===== src/rtl/keypad_pkg.sv =====
// Shared types and key map for the 4x3 telephone keypad scanner.
// Codes: digits as BCD, star and hash as 4'b1010 / 4'b1011.
package keypad_pkg;

  typedef enum logic [1:0] {
    SCAN,
    DEBOUNCE,
    PRESSED,
    RELEASE
  } state_t;

  localparam logic [3:0] KEY_STAR = 4'b1010;
  localparam logic [3:0] KEY_HASH = 4'b1011;
  localparam int NUM_ROWS = 4;
  localparam int NUM_COLS = 3;

  function automatic logic [3:0] key_code(
    input logic [1:0] row,
    input logic [1:0] col
  );
    logic [3:0] k;
    k = 4'({2'b00, row} * 4'd3 + {2'b00, col} + 4'd1);
    if (row == 2'd3) begin
      unique case (col)
        2'd0:    k = KEY_STAR;
        2'd1:    k = 4'h0;
        default: k = KEY_HASH;
      endcase
    end
    return k;
  endfunction

endpackage


===== src/rtl/keypad_scanner.sv =====
// Row-scanning keypad front end with 2-FF column synchronizer,
// press/release debounce and a registered code/valid/pulse output.
module keypad_scanner
  import keypad_pkg::*;
#(
  parameter int SCAN_DIV     = 4,
  parameter int DEBOUNCE_CNT = 3
) (
  input  logic                clk,
  input  logic                reset,
  input  logic [NUM_COLS-1:0] col_in,
  output logic [NUM_ROWS-1:0] row_out,
  output logic [3:0]          code,
  output logic                valid,
  output logic                key_pulse
);

  localparam int DW = $clog2(SCAN_DIV);
  localparam int CW = $clog2(DEBOUNCE_CNT + 1);
  localparam logic [DW-1:0] DWELL_LAST = DW'(SCAN_DIV - 1);
  localparam logic [CW-1:0] CNT_LAST = CW'(DEBOUNCE_CNT - 1);
  localparam logic [CW-1:0] CNT_ONE = CW'(1);
  localparam logic [NUM_ROWS-1:0] ROW_ONE = NUM_ROWS'(1);
  localparam logic [1:0] ROW_LAST = 2'(NUM_ROWS - 1);

  logic [NUM_COLS-1:0] r_col_m;
  logic [NUM_COLS-1:0] r_col_s;
  state_t              r_state;
  state_t              w_state;
  logic [1:0]          r_row;
  logic [1:0]          w_row;
  logic [1:0]          w_row_inc;
  logic [DW-1:0]       r_dwell;
  logic [CW-1:0]       r_cnt;
  logic [CW-1:0]       w_cnt;
  logic [1:0]          r_cand_row;
  logic [1:0]          w_cand_row;
  logic [1:0]          r_cand_col;
  logic [1:0]          w_cand_col;
  logic [3:0]          r_code;
  logic [3:0]          w_code;
  logic                r_valid;
  logic                w_valid;
  logic                r_pulse;
  logic                w_pulse;
  logic [NUM_ROWS-1:0] r_row_out;
  logic [NUM_ROWS-1:0] w_row_out;
  logic                w_tick;
  logic                w_single;
  logic [1:0]          w_col;
  logic                w_match;

  // Columns are active low; leftmost column sits on the MSB.
  always_comb begin
    w_single = 1'b1;
    w_col    = 2'd0;
    unique case (r_col_s)
      3'b011:  w_col = 2'd0;
      3'b101:  w_col = 2'd1;
      3'b110:  w_col = 2'd2;
      default: w_single = 1'b0;
    endcase
  end

  assign w_tick    = (r_dwell == DWELL_LAST);
  assign w_match   = w_single && (w_col == r_cand_col);
  assign w_row_inc = (r_row == ROW_LAST) ? 2'd0 : r_row + 2'd1;
  assign w_row_out = ~(ROW_ONE << w_row);

  always_comb begin
    w_state    = r_state;
    w_row      = r_row;
    w_cnt      = r_cnt;
    w_cand_row = r_cand_row;
    w_cand_col = r_cand_col;
    w_code     = r_code;
    w_valid    = r_valid;
    w_pulse    = 1'b0;
    if (w_tick) begin
      unique case (r_state)
        SCAN: begin
          if (w_single) begin
            w_cand_row = r_row;
            w_cand_col = w_col;
            w_cnt      = CNT_ONE;
            if (DEBOUNCE_CNT == 1) begin
              w_state = PRESSED;
              w_code  = key_code(r_row, w_col);
              w_valid = 1'b1;
              w_pulse = 1'b1;
            end else begin
              w_state = DEBOUNCE;
            end
          end else begin
            w_row = w_row_inc;
          end
        end
        DEBOUNCE: begin
          if (w_match) begin
            if (r_cnt == CNT_LAST) begin
              w_state = PRESSED;
              w_code  = key_code(r_cand_row, r_cand_col);
              w_valid = 1'b1;
              w_pulse = 1'b1;
            end else begin
              w_cnt = r_cnt + 1'b1;
            end
          end else begin
            w_state = SCAN;
            w_row   = w_row_inc;
          end
        end
        PRESSED: begin
          if (!w_match) begin
            w_cnt = CNT_ONE;
            if (DEBOUNCE_CNT == 1) begin
              w_state = SCAN;
              w_valid = 1'b0;
              w_row   = w_row_inc;
            end else begin
              w_state = RELEASE;
            end
          end
        end
        RELEASE: begin
          if (w_match) begin
            w_state = PRESSED;
          end else if (r_cnt == CNT_LAST) begin
            w_state = SCAN;
            w_valid = 1'b0;
            w_row   = w_row_inc;
          end else begin
            w_cnt = r_cnt + 1'b1;
          end
        end
      endcase
    end
  end

  always_ff @(posedge clk) begin
    if (reset) begin
      r_col_m    <= '1;
      r_col_s    <= '1;
      r_state    <= SCAN;
      r_row      <= 2'd0;
      r_dwell    <= '0;
      r_cnt      <= '0;
      r_cand_row <= 2'd0;
      r_cand_col <= 2'd0;
      r_code     <= 4'h0;
      r_valid    <= 1'b0;
      r_pulse    <= 1'b0;
      r_row_out  <= ~ROW_ONE;
    end else begin
      r_col_m    <= col_in;
      r_col_s    <= r_col_m;
      r_state    <= w_state;
      r_row      <= w_row;
      r_dwell    <= w_tick ? '0 : r_dwell + 1'b1;
      r_cnt      <= w_cnt;
      r_cand_row <= w_cand_row;
      r_cand_col <= w_cand_col;
      r_code     <= w_code;
      r_valid    <= w_valid;
      r_pulse    <= w_pulse;
      r_row_out  <= w_row_out;
    end
  end

  assign row_out   = r_row_out;
  assign code      = r_code;
  assign valid     = r_valid;
  assign key_pulse = r_pulse;

endmodule


===== config.mk =====
export PLATFORM = asap7
export DESIGN_NAME = keypad_scanner
export DESIGN_NICKNAME = d
export VERILOG_FILES = /design/src/rtl/keypad_pkg.sv /design/src/rtl/keypad_scanner.sv
export SDC_FILE = /design/constraint.sdc
export NUM_CORES = 1
export LEC_CHECK = 0
export ABC_AREA = 1
export BUFFER_PORTS_ARGS = -buffer_cell BUFx2_ASAP7_75t_R
export CAP_MARGIN = 20
export CORE_MARGIN = 1.2
export CORE_UTILIZATION = 35
export CORNER = BC
export CTS_CLUSTER_SIZE = 24
export DETAILED_ROUTE_END_ITERATION = 6
export PLACE_DENSITY = 0.61
export SKIP_LAST_GASP = 1
export SLEW_MARGIN = 5
export SYNTH_ARGS = -nofsm -noshare
export SYNTH_HDL_FRONTEND = slang
export SYNTH_SLANG_ARGS = --single-unit

===== constraint.sdc =====
# times in ps, capacitances in fF
create_clock -name clk -period 289 [get_ports clk]
set_input_delay 14.45 -clock clk [delete_from_list [all_inputs] [get_ports clk]]
set_output_delay 14.45 -clock clk [all_outputs]
set_load 2 [all_outputs]

==> flow_summary_export.csv, run 1 <==
group,metric,value,unit
status,outcome,"finished clean",
yosys,yosys_warnings,1,
yosys,synth_compound_area_share,21.4,%
yosys,synth-adder-area-share,0,%
global_routing,grt_max_degree,18,
cells_and_area,seqCellArea,8.16,um2
critical_path,cp-end-kind,"flop",
floorplan,initial_core_util,36.1,%
clock_network,cts_setup_buffers,0,
critical_path,timing.critical_path.mode_cell,"NAND2x1",
floorplan,chipWidth,10.4,um
sta,finalCritPeriodShare,82.3,%
yosys,ys.flop_type,"DFFHQNx1",
route,wl,316,um
power_and_ir_drop,seq_power_share,58.2,%
sta,slew_headroom,79.2,%
global_routing,grt_pass1_vias,1292,
clock_network,cts_sinks,28,
placed_design,place_congestion,0.526,
global_routing,grt_util_all_layers,3.88,%
yosys,synth-seq-area-share,36.4,%
route,post_drt_wl_per_cell,1.22,um
clock_network,cts_buffers,3,
worst_hold_path,hp-class,"input pin to flop",
clock_network,htreeDepth,1,
critical_path,critical_path_class,"flop to flop",
yosys,syn-cell-area,22.5,um2
sta,clock_skew,3.85,ps
power_and_ir_drop,p_int,0.000191,W
yosys,yosysMostFrequentCell,"INVx1",
global_routing,grt_overflow_total,0,
clock_network,clock_latency,39,ps
sta,rsz0062_at_grt,"no",
cells_and_area,synthToLayoutAreaGrowth,14.2,%
placed_design,hpwl,244,um
route,wl_m4,12,um
critical_path,path_max_fanout,6,
power_and_ir_drop,leakagePower,16.3,nW
power_and_ir_drop,combPwrFrac,16.0,%
placed_design,io_buffers,14,
floorplan,num_io_pins,15,
yosys,yosys.area.top_type,"DFFHQNx1",
critical_path,crit_slowest_cell,"DFFHQNx1",
cells_and_area,final_layout_size_suffix_gt1_share,31.8,%
floorplan,die_y,10.4,um
yosys,synth_comb_area_leader,"simple AND/OR/NAND/NOR gates",
cells_and_area,fin_nets,207,
yosys,ys_types,24,
clock_network,path_clk_slew,36,ps
yosys,ys_seq_elements,28,
sta,fin_tns_setup,0,ps
sta,min_period,238,ps
floorplan,die_area,108,um2
yosys,ys_async_sr_fraction,0,%
route,drt_iter0_drc,18,
route,wl_m2,137,um
yosys,syn_avg_cell_area,0.125,um2
power_and_ir_drop,pwr-share-clk,25.8,%
clock_network,cts_resized,0,
power_and_ir_drop,p_switching,0.0000752,W
sta,worst_pin_slew,66.6,ps
power_and_ir_drop,swShare,28.3,%
route,dr.pass1.iters,3,
cells_and_area,fill_cells,310,
critical_path,required,316,ps
yosys,syn_nets,185,
yosys,ys_top_cells_by_count,"INVx1, DFFHQNx1, NOR2x1",
floorplan,core_area,62.2,um2
floorplan,rows,29,
power_and_ir_drop,total_power,0.000266,W
yosys,synthTopCellsByArea,"DFFHQNx1, NOR2x1, AOI21x1, NAND2x1, INVx1",
power_and_ir_drop,peakVddDrop,2310,uV
global_routing,grt_pass1_wl,552,um
clock_network,cts_tree,"built",
cells_and_area,n_antenna_cell,0,
sta,report.final.slew_viol_count,0,
clock_network,root_buffer,"BUFx2",
sta,setup_viol,0,
clock_network,clockBufferDepth,2,
power_and_ir_drop,power_density,10400,nW/um2
route,num_vias,1356,
run,maxCapViolCount,0,
yosys,synthXorXnorAreaFrac,5.00,%
yosys,synthSimpleGateAreaFrac,29.5,%
yosys,synth_cells,180,
critical_path,startpoint_type,"flop",
critical_path,cp_slowest_stage_delay,56,ps
route,wl_m3,150,um
route,drc,0,
route,viasPerCell,5.24,
sta,timing.final.hold_violations,0,
critical_path,worstPathCellList,"INVx1 -> NOR3x1 -> XOR2x2 -> NAND2x1 -> NOR2x1 -> NAND2x1 -> NAND2x1 -> INVx1 -> OR3x1 -> AOI21x1",
route,drtAntennaViolNets,0,
yosys,synth.top_cell.area_share,36.4,%
critical_path,arrival,265,ps
sta,fmax,4.21,GHz
clock_network,hold_buffers,6,
cells_and_area,multi_input_area,12.6,um2
==> metal layers <==
layer / part of all wire, % / vias up / global-route usage, %
M5: 4.7 / 0 / 1.79
M6: 0 / 0 / 0
M1: - / 602 / -
M7: 0 / - / 0
M3: 47 / 25 / 7.54
M2: 43 / 715 / 8.15
M4: 3.8 / 14 / 1.47
==> final timing paths <==
path                   start    endpoint  slack [ps]  cells after the start
hold / removal         reset    r_cnt[1]           3                      2
setup reg to reg  r_col_s[1]    r_cnt[0]          51                     10
hold reg to reg   r_col_m[0]  r_col_s[0]          32                      1
setup / recovery  r_col_s[1]    r_cnt[0]          51                     10
==> flip-flops by register name, summed over array words and instances, names as in the netlist, 3 cells and up <==
signal / count
row_out: 4
r_col_m: 3
r_col_s: 3
code: 4
==> final cells by class <==
cell class	count	area share [%]
Multi-Input combinational cell	117	48.9
Clock buffer	4	1.31
Sequential cell	28	31.8
Timing Repair Buffer	20	5.69
Inverter	32	5.63
Tap cell	58	6.59
==> logic make-up after synthesis <==
logic type / after synthesis
AO/OA/AOI/OAI: 46
XOR/XNOR: 7
AND/OR/NAND/NOR: 64
flip-flops: 28
buffers and inverters: 35
==> stage by stage <==
stage / hold slack [ps] / std cells / cell area (um2) / worst slack [ps] / util [%]
2_1_floorplan: 19.0 / 180 / 22.5 / 66.8 / -
3_3_place_gp: 30.7 / 249 / 24.9 / 58.4 / 40.0
3_5_place_dp: 30.7 / 249 / 24.9 / 55.7 / 40.0
4_1_cts: 2.93 / 259 / 25.6 / 51.2 / 41.3
5_1_grt: 3.45 / 259 / 25.6 / 40.3 / 41.3
6_report: 2.74 / 259 / 25.6 / 51.2 / 41.3
==> critical path, delay by kind of cell (launching register included) <==
| kind | cells | cell delay, ps |
|---|---|---|
| buffers and inverters | 2 | 24 |
| xor gates and xnor gates | 1 | 34 |
| DFF | 1 | 56 |
| AOI/OAI and AO/OA | 1 | 9 |
| and+or+nand+nor | 6 | 100 |
==> power groups by stage <==
stage               clock (W)  sequential [W]  combinational, W
floorplan                   0        0.000160         0.0000380
global placement            0        0.000161         0.0000410
detailed placement          0        0.000161         0.0000411
CTS                 0.0000706        0.000155         0.0000430
global route        0.0000744        0.000155         0.0000449
finish              0.0000687        0.000155         0.0000426
==> cells in the final DEF (no fill, tap or decap) <==
master and instances:
OA22x2 1, NAND3x1 3, BUFx4f 1, NAND2x2 3, OA21x2 10, DFFHQNx1 28, NAND3x2 1, AND2x4 1
XOR2x2 6, NOR3x1 1, NOR2x1 18, AND3x1 4, AOI21x1 13, BUFx2 23, OR3x1 1, AO21x1 15
INVx1 31, XNOR2x2 1, NOR2x2 5, NAND2x1 16, INVx4 1, OAI21x1 7, AND2x2 8, OR2x2 3
Note: power is estimated with default switching activity, not from simulation.
==> run 2, diff against run 1 <==
--- a/config.mk
+++ b/config.mk
@@ -13,7 +13,7 @@
 export CORNER = BC
 export CTS_CLUSTER_SIZE = 24
 export DETAILED_ROUTE_END_ITERATION = 6
-export PLACE_DENSITY = 0.61
+export PLACE_DENSITY = 0.62
 export SKIP_LAST_GASP = 1
 export SLEW_MARGIN = 5
 export SYNTH_ARGS = -nofsm -noshare
==> constraint.sdc (replaced) <==
# times in ps, capacitances in fF
create_clock -name clk -period 200 [get_ports clk]
set_input_delay 10 -clock clk [delete_from_list [all_inputs] [get_ports clk]]
set_output_delay 10 -clock clk [all_outputs]
set_load 2 [all_outputs]
==> flow_summary_export.csv, run 2 (synthesis results as in run 1) <==
group,metric,value,unit
sta,slew_headroom,83.0,%
clock_network,clock_latency,40,ps
cells_and_area,final_cell_mix,"INVx1, BUFx3, DFFHQNx1, BUFx2, AO21x1",
floorplan,die_y,10.4,um
critical_path,reg2regPathDepth,11,
global_routing,grt_pass1_wl,582,um
status,outcome,"finished, violations left",
cells_and_area,final_util,46.6,%
power_and_ir_drop,pwr-share-clk,23.1,%
power_and_ir_drop,p_switching,0.000119,W
critical_path,timing.critical_path.mode_cell,"NOR2x2",
sta,setup_viol,14,
critical_path,cp_top_family,"simple AND/OR/NAND/NOR gates",
sta,finalWorstSetupSlack,-13.0,ps
placed_design,hpwl,260,um
sta,fmax,4.69,GHz
critical_path,startpoint_type,"flop",
critical_path,crit_slowest_cell,"DFFHQNx2",
placed_design,pre_cts_slack,-16.2,ps
global_routing,grt_overflow_total,0,
floorplan,num_io_pins,15,
sta,worst_pin_slew,54.2,ps
critical_path,critical_path_class,"flop to flop",
power_and_ir_drop,power_density,14000,nW/um2
clock_network,htreeDepth,1,
critical_path,cp_slowest_stage_delay,57,ps
power_and_ir_drop,leakagePower,20.1,nW
sta,report.final.slew_viol_count,0,
power_and_ir_drop,total_power,0.000405,W
placed_design,place_congestion,0.523,
cells_and_area,synthToLayoutAreaGrowth,29.0,%
cells_and_area,n_antenna_cell,0,
placed_design,io_buffers,14,
clock_network,clockBufferDepth,2,
route,viasPerCell,5.14,
floorplan,initial_core_util,36.1,%
route,post_drt_wl_per_cell,1.17,um
clock_network,root_buffer,"BUFx2",
route,dr.pass1.iters,2,
status,violations,"setup timing",
worst_hold_path,whs_path_depth,4,
global_routing,grt_max_degree,17,
critical_path,arrival,243,ps
clock_network,cts_buffers,3,
critical_path,path_max_fanout,4,
route,drc,0,
route,drtAntennaViolNets,0,
route,wl,338,um
floorplan,die_area,108,um2
floorplan,rows,29,
critical_path,cp_num_buf_inv,1,
clock_network,cts_sinks,28,
placed_design,place_area,27.3,um2
clock_network,path_clk_slew,37,ps
sta,hold_ws,4.45,ps
cells_and_area,final_area,29.0,um2
cells_and_area,fin_nets,237,
worst_hold_path,hp-class,"input pin to flop",
sta,rsz0062_at_grt,"yes",
cells_and_area,final_layout_size_suffix_gt1_share,47.6,%
sta,timing.final.hold_violations,0,
run,maxCapViolCount,0,
worst_hold_path,hold_path_startpoint,"col_in[1]",
critical_path,required,230,ps
critical_path,worstPathCellList,"NOR2x2 -> NAND2x2 -> OAI21x1 -> INVx4 -> NOR2x2 -> NOR2x1 -> AND2x4 -> NOR2x2 -> AOI21x1 -> NOR2x2 -> NAND2x2",
power_and_ir_drop,swShare,29.5,%
global_routing,grt_pass1_vias,1449,
power_and_ir_drop,peakVddDrop,3250,uV
sta,finalCritPeriodShare,107,%
worst_hold_path,hold_end,"r_col_m[1]",
floorplan,chipWidth,10.4,um
critical_path,r2r_slack,-13,ps
power_and_ir_drop,p_int,0.000286,W
critical_path,cp-end-kind,"flop",
power_and_ir_drop,seq_power_share,55.1,%
route,drt_iter0_drc,24,
power_and_ir_drop,combPwrFrac,21.9,%
critical_path,reg2reg_from,"r_col_s[1]",
sta,clock_skew,3.78,ps
sta,min_period,213,ps
global_routing,grt_util_all_layers,4.03,%
clock_network,cts_tree,"built",
critical_path,r2r-end,"row_out[2]",
route,num_vias,1485,
floorplan,core_area,62.2,um2
## run 2: tightest hold or removal path, delay by kind of cell
| kind | cells | cell delay (ps) |
|---|---|---|
| and+or+nand+nor | 1 | 15 |
| buffers and inverters | 3 | 34 |
## run 2: through the flow
stage                     instances  setup TNS [ps]
final                           289            -115
after global routing            289            -198
after CTS                       287            -123
after detailed placement        273            -144
after global placement          273            -142
after floorplan                 180            -112
## run 2: metal layers
layer,wire length (um),GRT usage [%]
M7,0,0
M6,0,0
M2,146,8.55
M4,10,0.956
M5,16,1.91
M3,165,8.16
## run 2: area by class of cell
type,instances,area [um2]
Clock buffer,3,0.219
Fill cell,323,33.2
Tap cell,58,1.69
Timing Repair Buffer,50,4.13
Inverter,32,1.49
Sequential cell,28,8.21
Clock inverter,1,0.0729
Multi-Input combinational cell,117,13.2
## run 2: what timing repair did
action	in CTS	in global routing
resized for setup	6	3
pin swaps	12	4
hold endpoints to repair	6	0
endpoints found under the setup margin	14	18
setup buffers	3	2
hold buffers	7	0
## run 2: power by group through the flow
stage	Clock (W)	Sequential [W]	Combinational, W
6_report	0.0000934	0.000223	0.0000886
3_3_place_gp	0	0.000231	0.0000771
2_1_floorplan	0	0.000231	0.0000567
5_1_grt	0.000101	0.000224	0.0000921
4_1_cts	0.0000953	0.000223	0.0000857
3_5_place_dp	0	0.000231	0.0000769
## run 2: worst max path at each step
stage | from | endpoint | cells past startpoint
3_3_place_gp | r_col_s[1] | r_cnt[1] | 10
6_report | r_col_s[1] | row_out[2] | 11
3_5_place_dp | r_col_s[1] | r_cnt[1] | 10
4_1_cts | r_col_s[1] | r_cnt[1] | 10
2_1_floorplan | r_col_s[2] | row_out[2] | 11
5_1_grt | r_col_s[1] | row_out[2] | 11
==> run 3, diff against run 2 <==
--- a/config.mk
+++ b/config.mk
@@ -13,7 +13,9 @@
 export CORNER = BC
 export CTS_CLUSTER_SIZE = 24
 export DETAILED_ROUTE_END_ITERATION = 6
+export HOLD_SLACK_MARGIN = 12.0
 export PLACE_DENSITY = 0.62
+export SKIP_CTS_REPAIR_TIMING = 1
 export SKIP_LAST_GASP = 1
 export SLEW_MARGIN = 5
 export SYNTH_ARGS = -nofsm -noshare
==> flow_summary_export.csv, run 3 (synthesis results as in run 1) <==
group,metric,value,unit
critical_path,reg2reg_from,"r_col_s[2]",
critical_path,reg2regPathDepth,10,
sta,report.final.slew_viol_count,0,
route,viasPerCell,5.13,
global_routing,grt_pass1_wl,562,um
power_and_ir_drop,pwr-share-clk,22.9,%
global_routing,grt_pass1_vias,1401,
clock_network,root_buffer,"BUFx2",
cells_and_area,synthToLayoutAreaGrowth,30.8,%
worst_hold_path,hold_end,"r_col_m[0]",
sta,rsz0062_at_grt,"yes",
route,wl,336,um
critical_path,r2r-end,"r_cnt[1]",
route,drt_iter0_drc,11,
critical_path,arrival,245,ps
power_and_ir_drop,peakVddDrop,3280,uV
sta,timing.final.hold_violations,0,
cells_and_area,fin_cells,295,
clock_network,htreeDepth,1,
critical_path,path_max_fanout,5,
critical_path,startpoint_type,"flop",
cells_and_area,final_cell_mix,"BUFx2, BUFx3, INVx1, DFFHQNx1, AO21x1",
floorplan,initial_core_util,36.1,%
floorplan,die_y,10.4,um
power_and_ir_drop,p_int,0.000287,W
sta,fmax,4.69,GHz
clock_network,cts_buffers,3,
power_and_ir_drop,power_density,13800,nW/um2
sta,finalWorstSetupSlack,-13.4,ps
sta,worst_pin_slew,54.4,ps
global_routing,grt_util_all_layers,3.88,%
critical_path,critical_path_class,"flop to flop",
power_and_ir_drop,swShare,29.3,%
run,maxCapViolCount,0,
floorplan,die_area,108,um2
floorplan,core_area,62.2,um2
cells_and_area,final_util,47.3,%
route,wl_m2,142,um
route,wl_m3,166,um
sta,setup_viol,15,
cells_and_area,multi_input_area,13.1,um2
power_and_ir_drop,leakagePower,20.6,nW
critical_path,r2r_slack,-13,ps
cells_and_area,fill_cells,328,
route,num_vias,1513,
placed_design,hpwl,260,um
status,outcome,"finished, violations left",
sta,clock_skew,3.59,ps
floorplan,rows,29,
worst_hold_path,whs_path_depth,5,
clock_network,clock_latency,39,ps
placed_design,pre_cts_slack,-16.2,ps
worst_hold_path,hold_path_startpoint,"col_in[0]",
cells_and_area,fin_nets,243,
route,drc,0,
critical_path,required,231,ps
critical_path,cp-end-kind,"flop",
power_and_ir_drop,combPwrFrac,22.1,%
clock_network,cts_tree,"built",
floorplan,num_io_pins,15,
sta,min_period,213,ps
route,dr.pass1.iters,2,
placed_design,placed_cells,273,
worst_hold_path,hp-class,"input pin to flop",
cells_and_area,final_layout_size_suffix_gt1_share,48.1,%
clock_network,clockBufferDepth,2,
sta,slew_headroom,83.0,%
placed_design,place_congestion,0.523,
global_routing,grt_max_degree,17,
sta,fin_tns_setup,-120,ps
global_routing,grt_overflow_total,0,
floorplan,chipWidth,10.4,um
cells_and_area,seqCellArea,8.21,um2
cells_and_area,n_antenna_cell,0,
placed_design,io_buffers,14,
sta,finalCritPeriodShare,107,%
clock_network,cts_sinks,28,
route,post_drt_wl_per_cell,1.14,um
route,wl_m4,11,um
power_and_ir_drop,seq_power_share,55.0,%
power_and_ir_drop,p_switching,0.000119,W
route,drtAntennaViolNets,0,
clock_network,path_clk_slew,36,ps
status,violations,"setup timing",
run 3: changes by cell type in the layout (fill, tap and decap cells not counted):
cell | before | now
NOR2x2 | 10 | 9
BUFx3 | 28 | 29
INVx4 | 1 | 2
NAND2x2 | 7 | 6
AND2x2 | 7 | 6
AND2x4 | 2 | 3
BUFx2 | 24 | 29
NOR2x1 | 13 | 14
INVx2 | 3 | 2
NAND2x1 | 12 | 13
run 3: how the worst max path moves through the flow:
stage,start,endpoint,depth (start not counted)
5_1_grt,r_col_s[1],row_out[2],11
2_1_floorplan,r_col_s[2],row_out[2],11
3_3_place_gp,r_col_s[1],r_cnt[1],10
4_1_cts,r_col_s[1],r_cnt[1],10
3_5_place_dp,r_col_s[1],r_cnt[1],10
6_report,r_col_s[2],r_cnt[1],10
run 3: metrics by stage:
| stage | instance area (um2) | hold WS (ps) | power [W] |
|---|---|---|---|
| 2_1_floorplan | 22.7 | 14.6 | 0.000288 |
| 3_3_place_gp | 27.3 | 26.1 | 0.000308 |
| 3_5_place_dp | 27.3 | 26.2 | 0.000308 |
| 4_1_cts | 27.6 | -20.0 | 0.000396 |
| 5_1_grt | 29.4 | 15.7 | 0.000418 |
| 6_report | 29.4 | 16.9 | 0.000406 |
run 3: critical path: stages (launching register included):
cell,delay (ps)
DFFHQNx2,55
BUFx3,18
NOR3x1,10
XOR2x2,28
NAND2x2,15
NOR2x2,11
NAND2x1,15
NAND2x2,12
BUFx6f,15
AO21x1,15
AOI21x1,9
run 3: final cells by class:
| cell class | count | area share, % |
|---|---|---|
| Inverter | 32 | 5.16 |
| Timing Repair Buffer | 56 | 15.6 |
| Multi-Input combinational cell | 117 | 44.6 |
| Sequential cell | 28 | 27.9 |
| Clock inverter | 1 | 0.248 |
| Clock buffer | 3 | 0.744 |
| Tap cell | 58 | 5.76 |
run 3: power by group through the flow:
stage | clock (W) | sequential [W] | combinational (W)
floorplan | 0 | 0.000231 | 0.0000567
global placement | 0 | 0.000231 | 0.0000771
detailed placement | 0 | 0.000231 | 0.0000769
CTS | 0.0000953 | 0.000223 | 0.0000773
global route | 0.000101 | 0.000224 | 0.0000936
finish | 0.0000930 | 0.000223 | 0.0000899
run 3: per-layer routing:
| metal | share of wire [%] | vias up | global-route usage [%] |
|---|---|---|---|
| M7 | 0 | - | 0 |
| M2 | 42 | 794 | 8.31 |
| M5 | 4.5 | 0 | 1.95 |
| M4 | 3.3 | 13 | 0.956 |
| M3 | 49 | 32 | 7.71 |
| M1 | - | 674 | - |
| M6 | 0 | 0 | 0 |
